## src/rtl/multisim_push_buffer.sv

```systemverilog
// Elastic FIFO ahead of the multisim server push stage, with occupancy,
// high-watermark and back-pressure stall statistics.
module multisim_push_buffer #(
    parameter int unsigned DATA_WIDTH         = 64,
    parameter int unsigned DEPTH              = 8,
    parameter int unsigned ALMOST_FULL_THRESH = DEPTH - 2
) (
    input  logic                         clk,
    input  logic                         rst_n,
    input  logic                         in_vld,
    output logic                         in_rdy,
    input  logic [DATA_WIDTH-1:0]        in_data,
    output logic                         out_vld,
    input  logic                         out_rdy,
    output logic [DATA_WIDTH-1:0]        out_data,
    output logic [$clog2(DEPTH):0]       level,
    output logic                         almost_full,
    output logic [$clog2(DEPTH):0]       max_level,
    output logic [31:0]                  stall_cycles
);
    localparam int unsigned PTR_W = $clog2(DEPTH);
    localparam int unsigned LVL_W = PTR_W + 1;

    logic [DATA_WIDTH-1:0] mem_q [DEPTH];
    logic [PTR_W-1:0]      rd_ptr_q, rd_ptr_d;
    logic [PTR_W-1:0]      wr_ptr_q, wr_ptr_d;
    logic [LVL_W-1:0]      level_q, level_d;
    logic [LVL_W-1:0]      max_level_q, max_level_d;
    logic [31:0]           stall_q, stall_d;
    logic                  in_rdy_q, in_rdy_d;
    logic                  out_vld_q, out_vld_d;
    logic                  afull_q, afull_d;
    logic                  push_c, pop_c;

    assign push_c = in_vld && in_rdy_q;
    assign pop_c  = out_vld_q && out_rdy;

    // Flags are registered copies of the next level so no input reaches them combinationally
    always_comb begin
        rd_ptr_d    = rd_ptr_q;
        wr_ptr_d    = wr_ptr_q;
        level_d     = level_q;
        stall_d     = stall_q;
        if (push_c) begin
            wr_ptr_d = wr_ptr_q + PTR_W'(1);
        end
        if (pop_c) begin
            rd_ptr_d = rd_ptr_q + PTR_W'(1);
        end
        case ({push_c, pop_c})
            2'b10:   level_d = level_q + LVL_W'(1);
            2'b01:   level_d = level_q - LVL_W'(1);
            default: level_d = level_q;
        endcase
        max_level_d = (level_d > max_level_q) ? level_d : max_level_q;
        if (out_vld_q && !out_rdy && (stall_q != 32'hFFFF_FFFF)) begin
            stall_d = stall_q + 32'd1;
        end
        in_rdy_d  = (level_d != LVL_W'(DEPTH));
        out_vld_d = (level_d != LVL_W'(0));
        afull_d   = (level_d >= LVL_W'(ALMOST_FULL_THRESH));
    end

    always_ff @(posedge clk or negedge rst_n) begin
        if (!rst_n) begin
            rd_ptr_q    <= '0;
            wr_ptr_q    <= '0;
            level_q     <= '0;
            max_level_q <= '0;
            stall_q     <= '0;
            in_rdy_q    <= 1'b1;
            out_vld_q   <= 1'b0;
            afull_q     <= 1'b0;
        end else begin
            rd_ptr_q    <= rd_ptr_d;
            wr_ptr_q    <= wr_ptr_d;
            level_q     <= level_d;
            max_level_q <= max_level_d;
            stall_q     <= stall_d;
            in_rdy_q    <= in_rdy_d;
            out_vld_q   <= out_vld_d;
            afull_q     <= afull_d;
        end
    end

    // Storage is deliberately left out of reset
    always_ff @(posedge clk) begin
        if (push_c) begin
            mem_q[wr_ptr_q] <= in_data;
        end
    end

    assign in_rdy       = in_rdy_q;
    assign out_vld      = out_vld_q;
    assign almost_full  = afull_q;
    assign out_data     = mem_q[rd_ptr_q];
    assign level        = level_q;
    assign max_level    = max_level_q;
    assign stall_cycles = stall_q;

    a_level_bound: assert property (@(posedge clk) disable iff (!rst_n)
        level_q <= LVL_W'(DEPTH));
    a_no_pop_empty: assert property (@(posedge clk) disable iff (!rst_n)
        pop_c |-> (level_q != LVL_W'(0)));
    a_no_push_full: assert property (@(posedge clk) disable iff (!rst_n)
        push_c |-> (level_q != LVL_W'(DEPTH)));
    a_producer_hold: assert property (@(posedge clk) disable iff (!rst_n)
        (in_vld && !in_rdy_q) |=> (in_vld && $stable(in_data)));

endmodule

```

## config.mk

```make
export PLATFORM = asap7
export DESIGN_NAME = multisim_push_buffer
export DESIGN_NICKNAME = d
export VERILOG_FILES = /design/src/rtl/multisim_push_buffer.sv
export SDC_FILE = /design/constraint.sdc
export NUM_CORES = 1
export LEC_CHECK = 0
export ABC_CLOCK_PERIOD_IN_PS = 1650
export BUFFER_PORTS_ARGS = -buffer_cell BUFx2_ASAP7_75t_R
export CAP_MARGIN = 20
export CELL_PAD_IN_SITES_DETAIL_PLACEMENT = 1
export CELL_PAD_IN_SITES_GLOBAL_PLACEMENT = 1
export CORE_ASPECT_RATIO = 0.7
export CORE_MARGIN = 2
export CORE_UTILIZATION = 53
export CORNER = WC
export DETAILED_ROUTE_END_ITERATION = 8
export PLACE_DENSITY = 0.9
export SYNTH_ARGS = -nofsm -noshare
export SYNTH_HDL_FRONTEND = slang
export SYNTH_SLANG_ARGS = --single-unit
```

## constraint.sdc

```tcl
# times in ps, capacitances in fF
create_clock -name clk -period 1650 [get_ports clk]
set_clock_uncertainty 10 [all_clocks]
set_input_delay 165 -clock clk [delete_from_list [all_inputs] [get_ports clk]]
set_output_delay 165 -clock clk [all_outputs]
set_load 2 [all_outputs]
```

Yosys cells after proc, flatten, opt, wreduce, memory -nomap -nowiden:

Memories as Yosys holds them, arrays and structs flattened.
Index checks and enable logic that the tools add are counted.

* add/sub/neg operators: 5
* order comparisons: 2
* eq/ne operators: 4
* multiplexer cells: 3
* reduce and logical (&&, ||, !) cells: 6

Operators by type and width (number)
* 32-bit by 1-bit adder with 32-bit output, second input constant: 1
* 32-bit inequality test, second input constant: 1
* 4-bit case mux with 2 select lines: 1
* 3-bit by 1-bit adder with 3-bit output, second input constant: 2
* 4-bit by 1-bit adder with 4-bit output, second input constant: 1
* 4-bit by 3-bit >= comparator with 1-bit output, second input constant: 1
* 4-bit greater-than comparator: 1
* 1-bit logical AND: 4
* 4-bit inequality test, second input constant: 1
* 4-bit nonzero test: 1
* 4-bit by 1-bit subtractor with 4-bit output, second input constant: 1
* 2-bit by 1-bit equality test with 1-bit output, second input constant: 1
* 2-bit equality test, second input constant: 1
* 1-bit 2-to-1 mux: 2
* 1-bit logical NOT: 1

* bits in registers: 49
* memory bits (writable): 512
* input bits: 68
* output and inout bits: 107
* word-level logic and storage cells: 29
* memories: 1

Memory list
* mem_q: words 8, bits a word 64, read ports 1, clocked after memory_dff 0, wr ports 1, RTL line 24 `logic [DATA_WIDTH-1:0] mem_q [DEPTH];`

Depth between registers and ports, before layout:

Gate-level depths: netlist of run 1.

* word-level depth: 4
* gate-level depth with buffers: 12
* gate-level depth less buffers: 12

Worst setup path before layout of run 1:

No wires, ideal clock.

* path kind: input to register
* from: in out_rdy
* to: reg max_level_q[1] (netlist: max_level[1])
* setup time: 39.2 ps
* arrival time: 596.8 ps
* data required time: 1600.8 ps
* slack: 1004.0 ps
* stages on the path: 10
* path buffers: 0
* path through: AND2x2 > NAND2x1 > INVx1 > FAx1 > FAx1 > OA21x2 > AOI21x1 > MAJx2 > MAJx2 > OAI22x1

* word-level cells in the longest chain between the ends: 4
* elaborated cells on any way between the ends: 5
* classes of those cells: 1 x order compare; 2 x eq/ne; 1 x mux; 1 x reduce/logical

RTL lines
* from (decl): RTL line 14 `input logic out_rdy,`
* 1-bit logical AND *: RTL line 36 `assign pop_c = out_vld_q && out_rdy;`
* 2-bit by 1-bit equality test with 1-bit output or 2-bit equality test (tied branches): RTL line 50 `case ({push_c, pop_c})`
* 4-bit case mux with 2 select lines *: RTL line 50
* 4-bit greater-than comparator: RTL line 55 `max_level_d = (level_d > max_level_q) ? level_d : max_level_q;`
* to (signal assigned): RTL line 78 `max_level_q <= max_level_d;`
* to (decl): RTL line 28 `logic [LVL_W-1:0] max_level_q, max_level_d;`

Every way passes the cells marked *; elsewhere a longest branch is shown, timed or not.
A chain may end at the register's enable or synchronous reset.

Worst setup path after layout of run 1:

* from: reg rd_ptr_q[0]
* to: out out_data[11]

* word-level cells in the longest chain between the ends: 1

RTL lines
* from (decl): RTL line 25 `logic [PTR_W-1:0] rd_ptr_q, rd_ptr_d;`
* from (signal assigned): RTL line 75 `rd_ptr_q <= rd_ptr_d;`
* memory 8 x 64 bit
* to (decl): RTL line 15 `output logic [DATA_WIDTH-1:0] out_data,`

Every way passes these cells.

==> flow_metrics.py, run 1 <==
metrics = {
    "global_routing": {
        "track_usage": 0.103,
        "grt_pass1_wl_microns": 12700,
        "globalRouteOverflowTotal": 0,
        "grt_max_degree": 96,
        "grt.m2_usage": 0.242,
        "use_m3": 0.214,
        "grt_busiest_layer": "M2",
        "grt_pass1_vias": 24211,
        "grt_use_m4": 0.0250,
    },
    "clock_network": {
        "cts_tree": "built",
        "clk_pin_slew_ps": 25,
        "htree_num_levels": 1,
        "root_buffer": "BUFx8",
        "clk_path_buf_depth": 3,
        "cts_sinks": 561,
        "cts_hold_buf": 0,
        "cts_resized": 0,
        "cts_buffers": 29,
        "clock_latency_ps": 144,
        "cts_setup_buffers": 0,
    },
    "synthesis": {
        "syn_inst": 2885,
        "yosysUniqueCellTypes": 27,
        "synth.area.top_cells": "DFFHQNx1, AO21x1, NOR2x1",
        "synth_top_cells_by_count": "AO21x1, NOR2x1, DFFHQNx1, INVx1, BUFx2",
        "synthFlopType": "DFFHQNx1",
        "syn_area_sq_um": 369,
        "synth.most_common_cell": "AO21x1",
        "synth.avg_cell_area_sq_um": 0.128,
        "ys_warn_count": 1,
        "synthArstFlopShare": 0.0873,
        "synth_largest_area_cell": "DFFHQNx1",
        "ys_seq_area_frac": 0.455,
        "yosys.area.top_type_share": 0.404,
        "synth-seq-cells": 561,
    },
    "routing": {
        "post-route-drc-count": 0,
        "ant_nets": 0,
        "drt_iter0_drc": 664,
        "wl_m2_microns": 3180,
        "dr.pass1.iters": 4,
        "wl_m4_microns": 792,
        "vias": 24980,
        "avgRoutedWirePerCell_microns": 2.57,
        "wl_microns": 8190,
        "viasPerCell": 7.85,
        "route.m3.wl_microns": 3980,
    },
    "setup_path": {
        "cpLargestDelayFamily": "buffers and inverters",
        "path_class": "flop to primary output",
        "cp_slowest_cell": "BUFx5",
        "cpPeakStageDelay_ps": 148,
        "cp-end-kind": "primary output",
        "worst_path_most_repeated_cell": "BUFx5",
        "arrival_ps": 934,
        "crit_buf_inv": 4,
        "critPathRequiredTime_ps": 1475,
        "critPathLaunchType": "flop",
        "crit_chain": "BUFx5, BUFx5, BUFx3, NAND2x1, OA211x2, OR3x1, OA21x2, BUFx2",
        "worstPathMaxFanout": 77,
    },
    "layout": {
        "stdcell_area_sq_um": 390,
        "post-route-util": 0.567,
        "fin_nets": 3028,
        "antennaDiodeCount": 0,
        "drive_gt1_frac": 0.213,
        "fin_cells": 3182,
        "area_delta_synth_final_pct": 5.71,
    },
    "placement": {
        "dpl_cell_area_sq_um": 378,
        "place.gp.congestion": 0.556,
        "portBuffers": 174,
        "post-place-cells": 3130,
        "hpwl_microns": 5130,
    },
    "flow_run": {
        "maxCapViolCount": 0,
    },
    "floorplan": {
        "rows": 81,
        "die_h_microns": 26.1,
        "die_width_microns": 35.5,
        "io_pins": 175,
        "core_sq_um": 689,
        "die_area_sq_um": 927,
        "initial_utilization": 0.536,
    },
    "sta": {
        "rsz0062_at_grt": "no",
        "min_period_over_period": 0.672,
        "setup_tns_ps": 0,
        "fmax_mhz": 902,
        "min_period_ps": 1109,
        "tightestPinTransition_ps": 267,
        "setup_viol": 0,
        "slew_violations": 0,
        "maxSlewHeadroom": 0.167,
        "hold_violations": 0,
    },
    "power": {
        "powerDensity_nw_per_um2": 4710,
        "static-leakage-power_uw": 4.13,
        "ir_worst_vdd_mv": 2.27,
    },
    "run_status": {
        "outcome": "finished, final reports clean",
    },
    "worst_hold_path": {
        "holdCritPathClass": "input pin to asynchronous set/reset pin",
    },
}
==> through the flow <==
stage	hold slack (ps)	setup WS, ps	total power, uW
2_1_floorplan	70.9	1004	1470
3_3_place_gp	73.3	742	1600
3_5_place_dp	81.0	744	1620
4_1_cts	11.9	579	1850
5_1_grt	12.4	522	1910
6_report	19.0	541	1840
==> cells in the final DEF (no fill, tap or decap), types with 26 or more instances in the layout <==
master         n
OR2x2         69
BUFx16f       26
AO21x1       579
OAI21x1       75
TIEHIx1       49
OA21x2        70
OA211x2      195
NAND2x1      198
OR3x1         80
BUFx2        182
INVx1        245
DFFHQNx1     512
NOR2x1       521
DFFASRHQNx1   49
XNOR2x2       26
==> sequential cells by signal (all words and copies together) (netlist names) <==
name / flops
almost_full: 1
level: 4
mem_q: 512
max_level: 4
rd_ptr_q: 3
stall_cycles: 32
wr_ptr_q: 3
out_vld: 1
in_rdy: 1
==> metal layers <==
metal | part of all wire | vias up
M6 | 0 | 0
M1 | - | 9566
M7 | 0 | -
M4 | 0.097 | 173
M2 | 0.39 | 14021
M3 | 0.49 | 1220
M5 | 0.030 | 0
==> report_power, final <==
part,internal [uW],switching (uW),leakage (uW)
Clock,119,107,0.261
Sequential,611,123,1.69
Combinational,465,411,2.18
Total,1190,641,4.13
==> worst paths after layout <==
path                                  start          endpoint  slack, ps  cells after the start
max                             rd_ptr_q[0]      out_data[11]        541                      8
min                                   rst_n  stall_cycles[21]         19                      1
max reg2reg                     wr_ptr_q[1]      mem_q[2][54]        862                      6
min reg2reg                stall_cycles[16]  stall_cycles[16]         81                      1
max in group asynchronous             rst_n            in_rdy       1363                      2
min in group clk                in_data[48]      mem_q[1][48]         54                      2
==> kinds of logic (layout without fill, tap and decap cells) <==
logic type               Yosys count  count (layout)  synth area share
AO/OA/AOI/OAI                    926             926             0.244
XOR/XNOR                          27              27            0.0118
adder cells (fa/ha/maj)            4               4           0.00182
buffers and inverters            460             506            0.0712
flip-flops                       561             561             0.455
other                              1              49          0.000118
AND/OR/NAND/NOR                  906             906             0.216
==> cell type report <==
| type | count | area (sq um) |
|---|---|---|
| inverter | 248 | 10.9 |
| fill | 4820 | 298 |
| tie | 49 | 2.14 |
| clock buffer | 43 | 11.6 |
| timing repair buffer | 206 | 16.1 |
| multi-input combinational | 1863 | 175 |
| clock inverter | 9 | 0.729 |
| tap | 203 | 5.92 |
| sequential | 561 | 168 |
==> worst register-to-register path, stage delays in order (launching register included) <==
cell and delay, ps:
DFFASRHQNx1 127, INVx1 47, AND4x1 152, BUFx5 146, BUFx5 188, NOR2x1 62, AO21x1 40
(Power assumes the default switching activity.)
==> inputs of run 2 (changes only) <==
==> config.mk (replaced) <==
export PLATFORM = asap7
export DESIGN_NAME = multisim_push_buffer
export DESIGN_NICKNAME = d
export VERILOG_FILES = /design/src/rtl/multisim_push_buffer.sv
export SDC_FILE = /design/constraint.sdc
export NUM_CORES = 1
export LEC_CHECK = 0
export ABC_CLOCK_PERIOD_IN_PS = 1100
export BUFFER_PORTS_ARGS = -buffer_cell BUFx2_ASAP7_75t_R
export CAP_MARGIN = 20
export CELL_PAD_IN_SITES_DETAIL_PLACEMENT = 1
export CELL_PAD_IN_SITES_GLOBAL_PLACEMENT = 1
export CORE_ASPECT_RATIO = 0.7
export CORE_MARGIN = 2
export CORE_UTILIZATION = 49
export CORNER = WC
export DETAILED_ROUTE_END_ITERATION = 8
export PLACE_DENSITY = 0.84
export SYNTH_ARGS = -nofsm -noshare
export SYNTH_HDL_FRONTEND = slang
export SYNTH_SLANG_ARGS = --single-unit
==> constraint.sdc (replaced) <==
# times in ps, capacitances in fF
create_clock -name clk -period 1100 [get_ports clk]
set_clock_uncertainty 10 [all_clocks]
set_input_delay 110 -clock clk [delete_from_list [all_inputs] [get_ports clk]]
set_output_delay 110 -clock clk [all_outputs]
set_load 2 [all_outputs]
==> run 2 against run 1 <==
Compared with the run above: count of clock-buffer cells in the layout increased by 7; the run now ends with slew limit unresolved; clock power grew 59%; hold slack improved by 2.9 ps; combinational power up 50%; flip-flop and latch count unchanged; final cell count grew 2.5%; critical path depth down 1; global-route usage shrank 0.64 points; first-iteration DRC count decreased by 24%; sequential power rose by 49%; routed wire length up 0.55%.
==> flow_metrics.py, run 2 (synthesis gave the netlist of run 1 again) <==
metrics = {
    "clock_network": {
        "root_buffer": "BUFx8",
        "cts_sinks": 561,
        "clock_latency_ps": 150,
        "clk_path_buf_depth": 3,
        "htree_num_levels": 1,
        "clk_pin_slew_ps": 26,
        "cts_buffers": 30,
        "cts_resized": 0,
        "cts_tree": "built",
    },
    "layout": {
        "largest_reg_flops": 512,
        "regMostFlops": "mem_q",
        "final_cell_mix": "AO21x1, NOR2x1, DFFHQNx1, BUFx2, INVx1",
        "area_delta_synth_final_pct": 7.53,
        "drive_gt1_frac": 0.231,
        "antennaDiodeCount": 0,
        "fin_nets": 3096,
        "final_common_cell": "AO21x1",
    },
    "floorplan": {
        "initial_utilization": 0.498,
        "die_width_microns": 36.8,
        "io_pins": 175,
        "core_sq_um": 742,
        "die_area_sq_um": 993,
        "rows": 84,
        "die_h_microns": 27.0,
    },
    "global_routing": {
        "grt_pass1_wl_microns": 12700,
        "track_usage": 0.0964,
        "grt_max_degree": 102,
        "grt_pass1_vias": 24147,
        "globalRouteOverflowTotal": 0,
    },
    "power": {
        "static-leakage-power_uw": 4.22,
        "ir_worst_vdd_mv": 3.54,
        "powerDensity_nw_per_um2": 7000,
    },
    "setup_path": {
        "cpPeakStageDelay_ps": 106,
        "r2r_cells": 7,
        "critPathRequiredTime_ps": 980,
        "crit_chain": "BUFx5, BUFx6f, OR2x2, OAI21x1, AO21x1, OA21x2, BUFx2",
        "arrival_ps": 769,
        "worstPathMaxFanout": 101,
        "critPathLaunchType": "flop",
        "path_class": "flop to primary output",
        "cp_slowest_cell": "DFFASRHQNx1",
        "cp-end-kind": "primary output",
    },
    "sta": {
        "setup_tns_ps": 0,
        "slew_violations": 13,
        "min_period_ps": 889,
        "rsz0062_at_grt": "no",
        "min_period_over_period": 0.808,
        "setup_viol": 0,
        "hold_violations": 0,
        "fmax_mhz": 1120,
        "tightestPinTransition_ps": 321,
        "layout_setup_ws_ps": 211,
        "maxSlewHeadroom": -0.00441,
    },
    "flow_run": {
        "maxCapViolCount": 0,
    },
    "routing": {
        "ant_nets": 0,
        "wl_microns": 8240,
        "avgRoutedWirePerCell_microns": 2.53,
        "wl_m2_microns": 3340,
        "viasPerCell": 7.70,
        "post-route-drc-count": 0,
        "vias": 25099,
        "drt_iter0_drc": 504,
        "route.m3.wl_microns": 4020,
        "dr.pass1.iters": 4,
        "wl_m4_microns": 662,
        "top_layer": "M5",
    },
    "run_status": {
        "outcome": "complete, but fails checks",
        "failed_checks": "slew limit",
    },
    "placement": {
        "portBuffers": 174,
        "hpwl_microns": 5050,
        "place.gp.congestion": 0.545,
        "place_ws_ps": 391,
    },
    "worst_hold_path": {
        "holdCritPathClass": "input pin to flop",
        "whs_path_depth": 3,
    },
}
-- run 2: cell count changes in the layout (fill, tap and decap cells not counted), sizes merged --
cell	delta
INV	-5
BUF	+74
CKINVDC	+2
-- run 2: critical path, delay by kind of cell (launching register included) --
kind / cells / cell delay [ps]
compound gates: 3 / 101
buf+inv: 3 / 239
flops: 1 / 106
simple gates: 1 / 89
-- run 2: routing by layer --
layer  up-vias  track usage
M1        9706            -
M5           0       0.0152
M4         177       0.0206
M3        1083        0.201
M2       14133        0.230
M7           -            0
M6           0            0
-- run 2: final cells by class --
type | instances | area, sq um
tie | 49 | 2.14
tap | 211 | 6.15
multi-input combinational | 1863 | 175
timing repair buffer | 273 | 21.1
sequential | 561 | 168
fill | 4961 | 345
clock inverter | 6 | 1.04
inverter | 248 | 10.9
clock buffer | 50 | 12.8
-- run 2: report_power, final --
part	total, uW	internal, uW	switching (uW)
logic	1320	701	618
clock network	360	194	165
registers	1100	917	181
-- run 2: path summary, 6_finish.rpt --
| path | start | to | slack, ps |
|---|---|---|---|
| max in group asynchronous | rst_n | in_rdy | 942 |
| max | rd_ptr_q[1] | out_data[48] | 211 |
| max reg2reg | stall_cycles[0] | stall_cycles[10] | 393 |
| min in group asynchronous | rst_n | stall_cycles[6] | 25 |
| min | in_data[55] | mem_q[0][55] | 22 |
| min reg2reg | stall_cycles[31] | stall_cycles[31] | 78 |
-- run 2: repair_timing --
action	in CTS	in global routing
setup endpoints to repair	0	0
hold endpoints to repair	525	8
hold buffers	65	1
setup buffers	0	0
-- run 2: metrics by stage --
stage	util	total power [uW]	cell area, sq um	std cells	hold WS, ps
finish	0.535	2780	397	3261	22.0
detailed placement	0.510	2430	378	3139	76.5
global placement	0.510	2400	378	3139	73.3
CTS	0.535	2790	397	3260	0.391
floorplan	-	2210	371	2933	57.2
global route	0.535	2880	397	3261	13.5
==> inputs of run 3 (changes only) <==
==> config.mk (replaced) <==
export PLATFORM = asap7
export DESIGN_NAME = multisim_push_buffer
export DESIGN_NICKNAME = d
export VERILOG_FILES = /design/src/rtl/multisim_push_buffer.sv
export SDC_FILE = /design/constraint.sdc
export NUM_CORES = 1
export LEC_CHECK = 0
export ABC_CLOCK_PERIOD_IN_PS = 750
export BUFFER_PORTS_ARGS = -buffer_cell BUFx2_ASAP7_75t_R
export CAP_MARGIN = 20
export CELL_PAD_IN_SITES_DETAIL_PLACEMENT = 1
export CELL_PAD_IN_SITES_GLOBAL_PLACEMENT = 1
export CORE_ASPECT_RATIO = 0.7
export CORE_MARGIN = 2
export CORE_UTILIZATION = 44
export CORNER = WC
export DETAILED_ROUTE_END_ITERATION = 8
export PLACE_DENSITY = 0.8
export SYNTH_ARGS = -nofsm -noshare
export SYNTH_HDL_FRONTEND = slang
export SYNTH_SLANG_ARGS = --single-unit
==> constraint.sdc (replaced) <==
# times in ps, capacitances in fF
create_clock -name clk -period 750 [get_ports clk]
set_clock_uncertainty 10 [all_clocks]
set_input_delay 75 -clock clk [delete_from_list [all_inputs] [get_ports clk]]
set_output_delay 75 -clock clk [all_outputs]
set_load 2 [all_outputs]
==> run 3 against run 2 <==
Compared with the run above: the run now ends clean; count of clock-buffer cells in the layout fell by 5; register-to-register slack worse by 310 ps; setup slack worse by 210 ps; non-clock buffer count increased by 97; hold slack worse by 14 ps.
==> flow_metrics.py, run 3 (synthesis gave the netlist of run 1 again) <==
metrics = {
    "run_status": {
        "outcome": "finished, final reports clean",
    },
    "sta": {
        "rsz0062_at_grt": "yes",
        "setup_tns_ps": 0,
        "tightestPinTransition_ps": 264,
        "hold_violations": 0,
        "layout_setup_ws_ps": 2.21,
        "setup_viol": 0,
        "min_period_over_period": 0.997,
        "min_period_ps": 748,
        "slew_violations": 0,
        "fmax_mhz": 1340,
        "maxSlewHeadroom": 0.176,
    },
    "routing": {
        "wl_microns": 8420,
        "viasPerCell": 7.54,
        "ant_nets": 0,
        "avgRoutedWirePerCell_microns": 2.50,
        "dr.pass1.iters": 4,
        "drt_iter0_drc": 560,
        "post-route-drc-count": 0,
        "vias": 25396,
    },
    "layout": {
        "final_common_cell": "AO21x1",
        "final_cell_mix": "AO21x1, NOR2x1, DFFHQNx1, BUFx2, INVx1",
        "fin_nets": 3193,
        "fin_cells": 3368,
        "largest_reg_flops": 512,
        "fillers": 5348,
        "antennaDiodeCount": 0,
        "area_delta_synth_final_pct": 9.94,
        "ff_latch_area_sq_um": 168,
        "drive_gt1_frac": 0.254,
        "regMostFlops": "mem_q",
        "multi_input_area_sq_um": 175,
    },
    "power": {
        "clkPwrFrac": 0.133,
        "powerDensity_nw_per_um2": 10100,
        "p_seq_frac": 0.392,
        "swShare": 0.347,
        "ir_worst_vdd_mv": 3.65,
        "static-leakage-power_uw": 4.39,
        "internal_power_uw": 2680,
        "p_comb_frac": 0.475,
        "p_switching_uw": 1430,
    },
    "setup_path": {
        "critPathRequiredTime_ps": 665,
        "path_class": "flop to primary output",
        "worstSetupStartpoint": "rd_ptr_q[1]",
        "cp-end-kind": "primary output",
        "endpoint": "out_data[4]",
        "worstPathMaxFanout": 51,
        "r2r_cells": 7,
        "r2r-start": "stall_cycles[0]",
        "r2r_setup_slack_ps": 82,
        "arrival_ps": 663,
        "r2r-end": "stall_cycles[6]",
        "critPathLaunchType": "flop",
    },
    "floorplan": {
        "rows": 89,
        "initial_utilization": 0.445,
        "die_h_microns": 28.2,
        "io_pins": 175,
        "core_sq_um": 830,
        "die_width_microns": 38.6,
        "die_area_sq_um": 1090,
    },
    "clock_network": {
        "clock_latency_ps": 148,
        "root_buffer": "BUFx8",
        "cts_tree": "built",
        "cts_setup_buffers": 0,
        "cts_sinks": 561,
        "cts_buffers": 30,
        "clk_pin_slew_ps": 28,
        "htree_num_levels": 1,
        "clk_path_buf_depth": 3,
    },
    "placement": {
        "place_ws_ps": 89.9,
        "hpwl_microns": 5390,
        "place.gp.congestion": 0.553,
        "portBuffers": 174,
        "post-place-cells": 3180,
    },
    "worst_hold_path": {
        "holdCritPathClass": "input pin to asynchronous set/reset pin",
    },
    "global_routing": {
        "grt_pass1_vias": 24961,
        "track_usage": 0.0908,
        "grt_max_degree": 81,
        "grt_pass1_wl_microns": 13100,
        "globalRouteOverflowTotal": 0,
    },
    "flow_run": {
        "maxCapViolCount": 0,
    },
}
==> run 3: worst min path at each step <==
stage          slack, ps                to          from  cells after the start
5_1_grt              0.8  stall_cycles[31]       out_rdy                      5
6_report               8  stall_cycles[13]         rst_n                      4
3_3_place_gp          75      max_level[2]  max_level[2]                      1
3_5_place_dp          77      max_level[3]  max_level[3]                      1
2_1_floorplan         22            in_rdy         rst_n                      0
4_1_cts             0.08  stall_cycles[14]         rst_n                      4
==> run 3: worst max-delay path: stages, from the launching register on <==
cell and delay, ps:
DFFASRHQNx1 115, BUFx6f 57, BUFx8 89, OA211x2 83, OR3x1 52, OA21x2 35
BUFx2 38
==> run 3: timing repair <==
action                     4_1_cts  5_1_grt
gates resized for setup          8       13
hold endpoints to repair       543        0
setup endpoints to repair       31       54
hold buffers                   134        0
pin swaps                        0        0
==> run 3: through the flow <==
stage | power [uW] | cell area [sq um] | util | hold WS, ps
CTS | 4130 | 406 | 0.488 | 0.0790
global route | 4280 | 406 | 0.489 | 0.796
global placement | 3540 | 382 | 0.459 | 75.0
finish | 4110 | 406 | 0.489 | 7.87
detailed placement | 3580 | 382 | 0.459 | 76.9
floorplan | 3240 | 371 | - | 22.2
==> run 3: power by group through the flow <==
| stage | Sequential, uW | Clock [uW] | Combinational [uW] |
|---|---|---|---|
| after global routing | 1630 | 575 | 2070 |
| after CTS | 1610 | 553 | 1970 |
| after floorplan | 1610 | 0 | 1640 |
| final | 1610 | 547 | 1960 |
| after detailed placement | 1640 | 0 | 1950 |
| after global placement | 1620 | 0 | 1910 |
==> run 3: layout make-up <==
type,instances,share of cell area
inverter,248,0.0270
clock buffer,45,0.0324
sequential,561,0.414
tie,49,0.00528
timing repair buffer,370,0.0720
tap,223,0.0160
multi-input combinational,1863,0.431
clock inverter,9,0.00266
==> run 3: metal layers <==
layer	track usage	wire (microns)	vias to the layer above
M5	0.0137	214	0
M7	0	0	-
M2	0.216	3450	14269
M4	0.0176	617	175
M1	-	-	9898
M6	0	0	0
M3	0.191	4140	1054
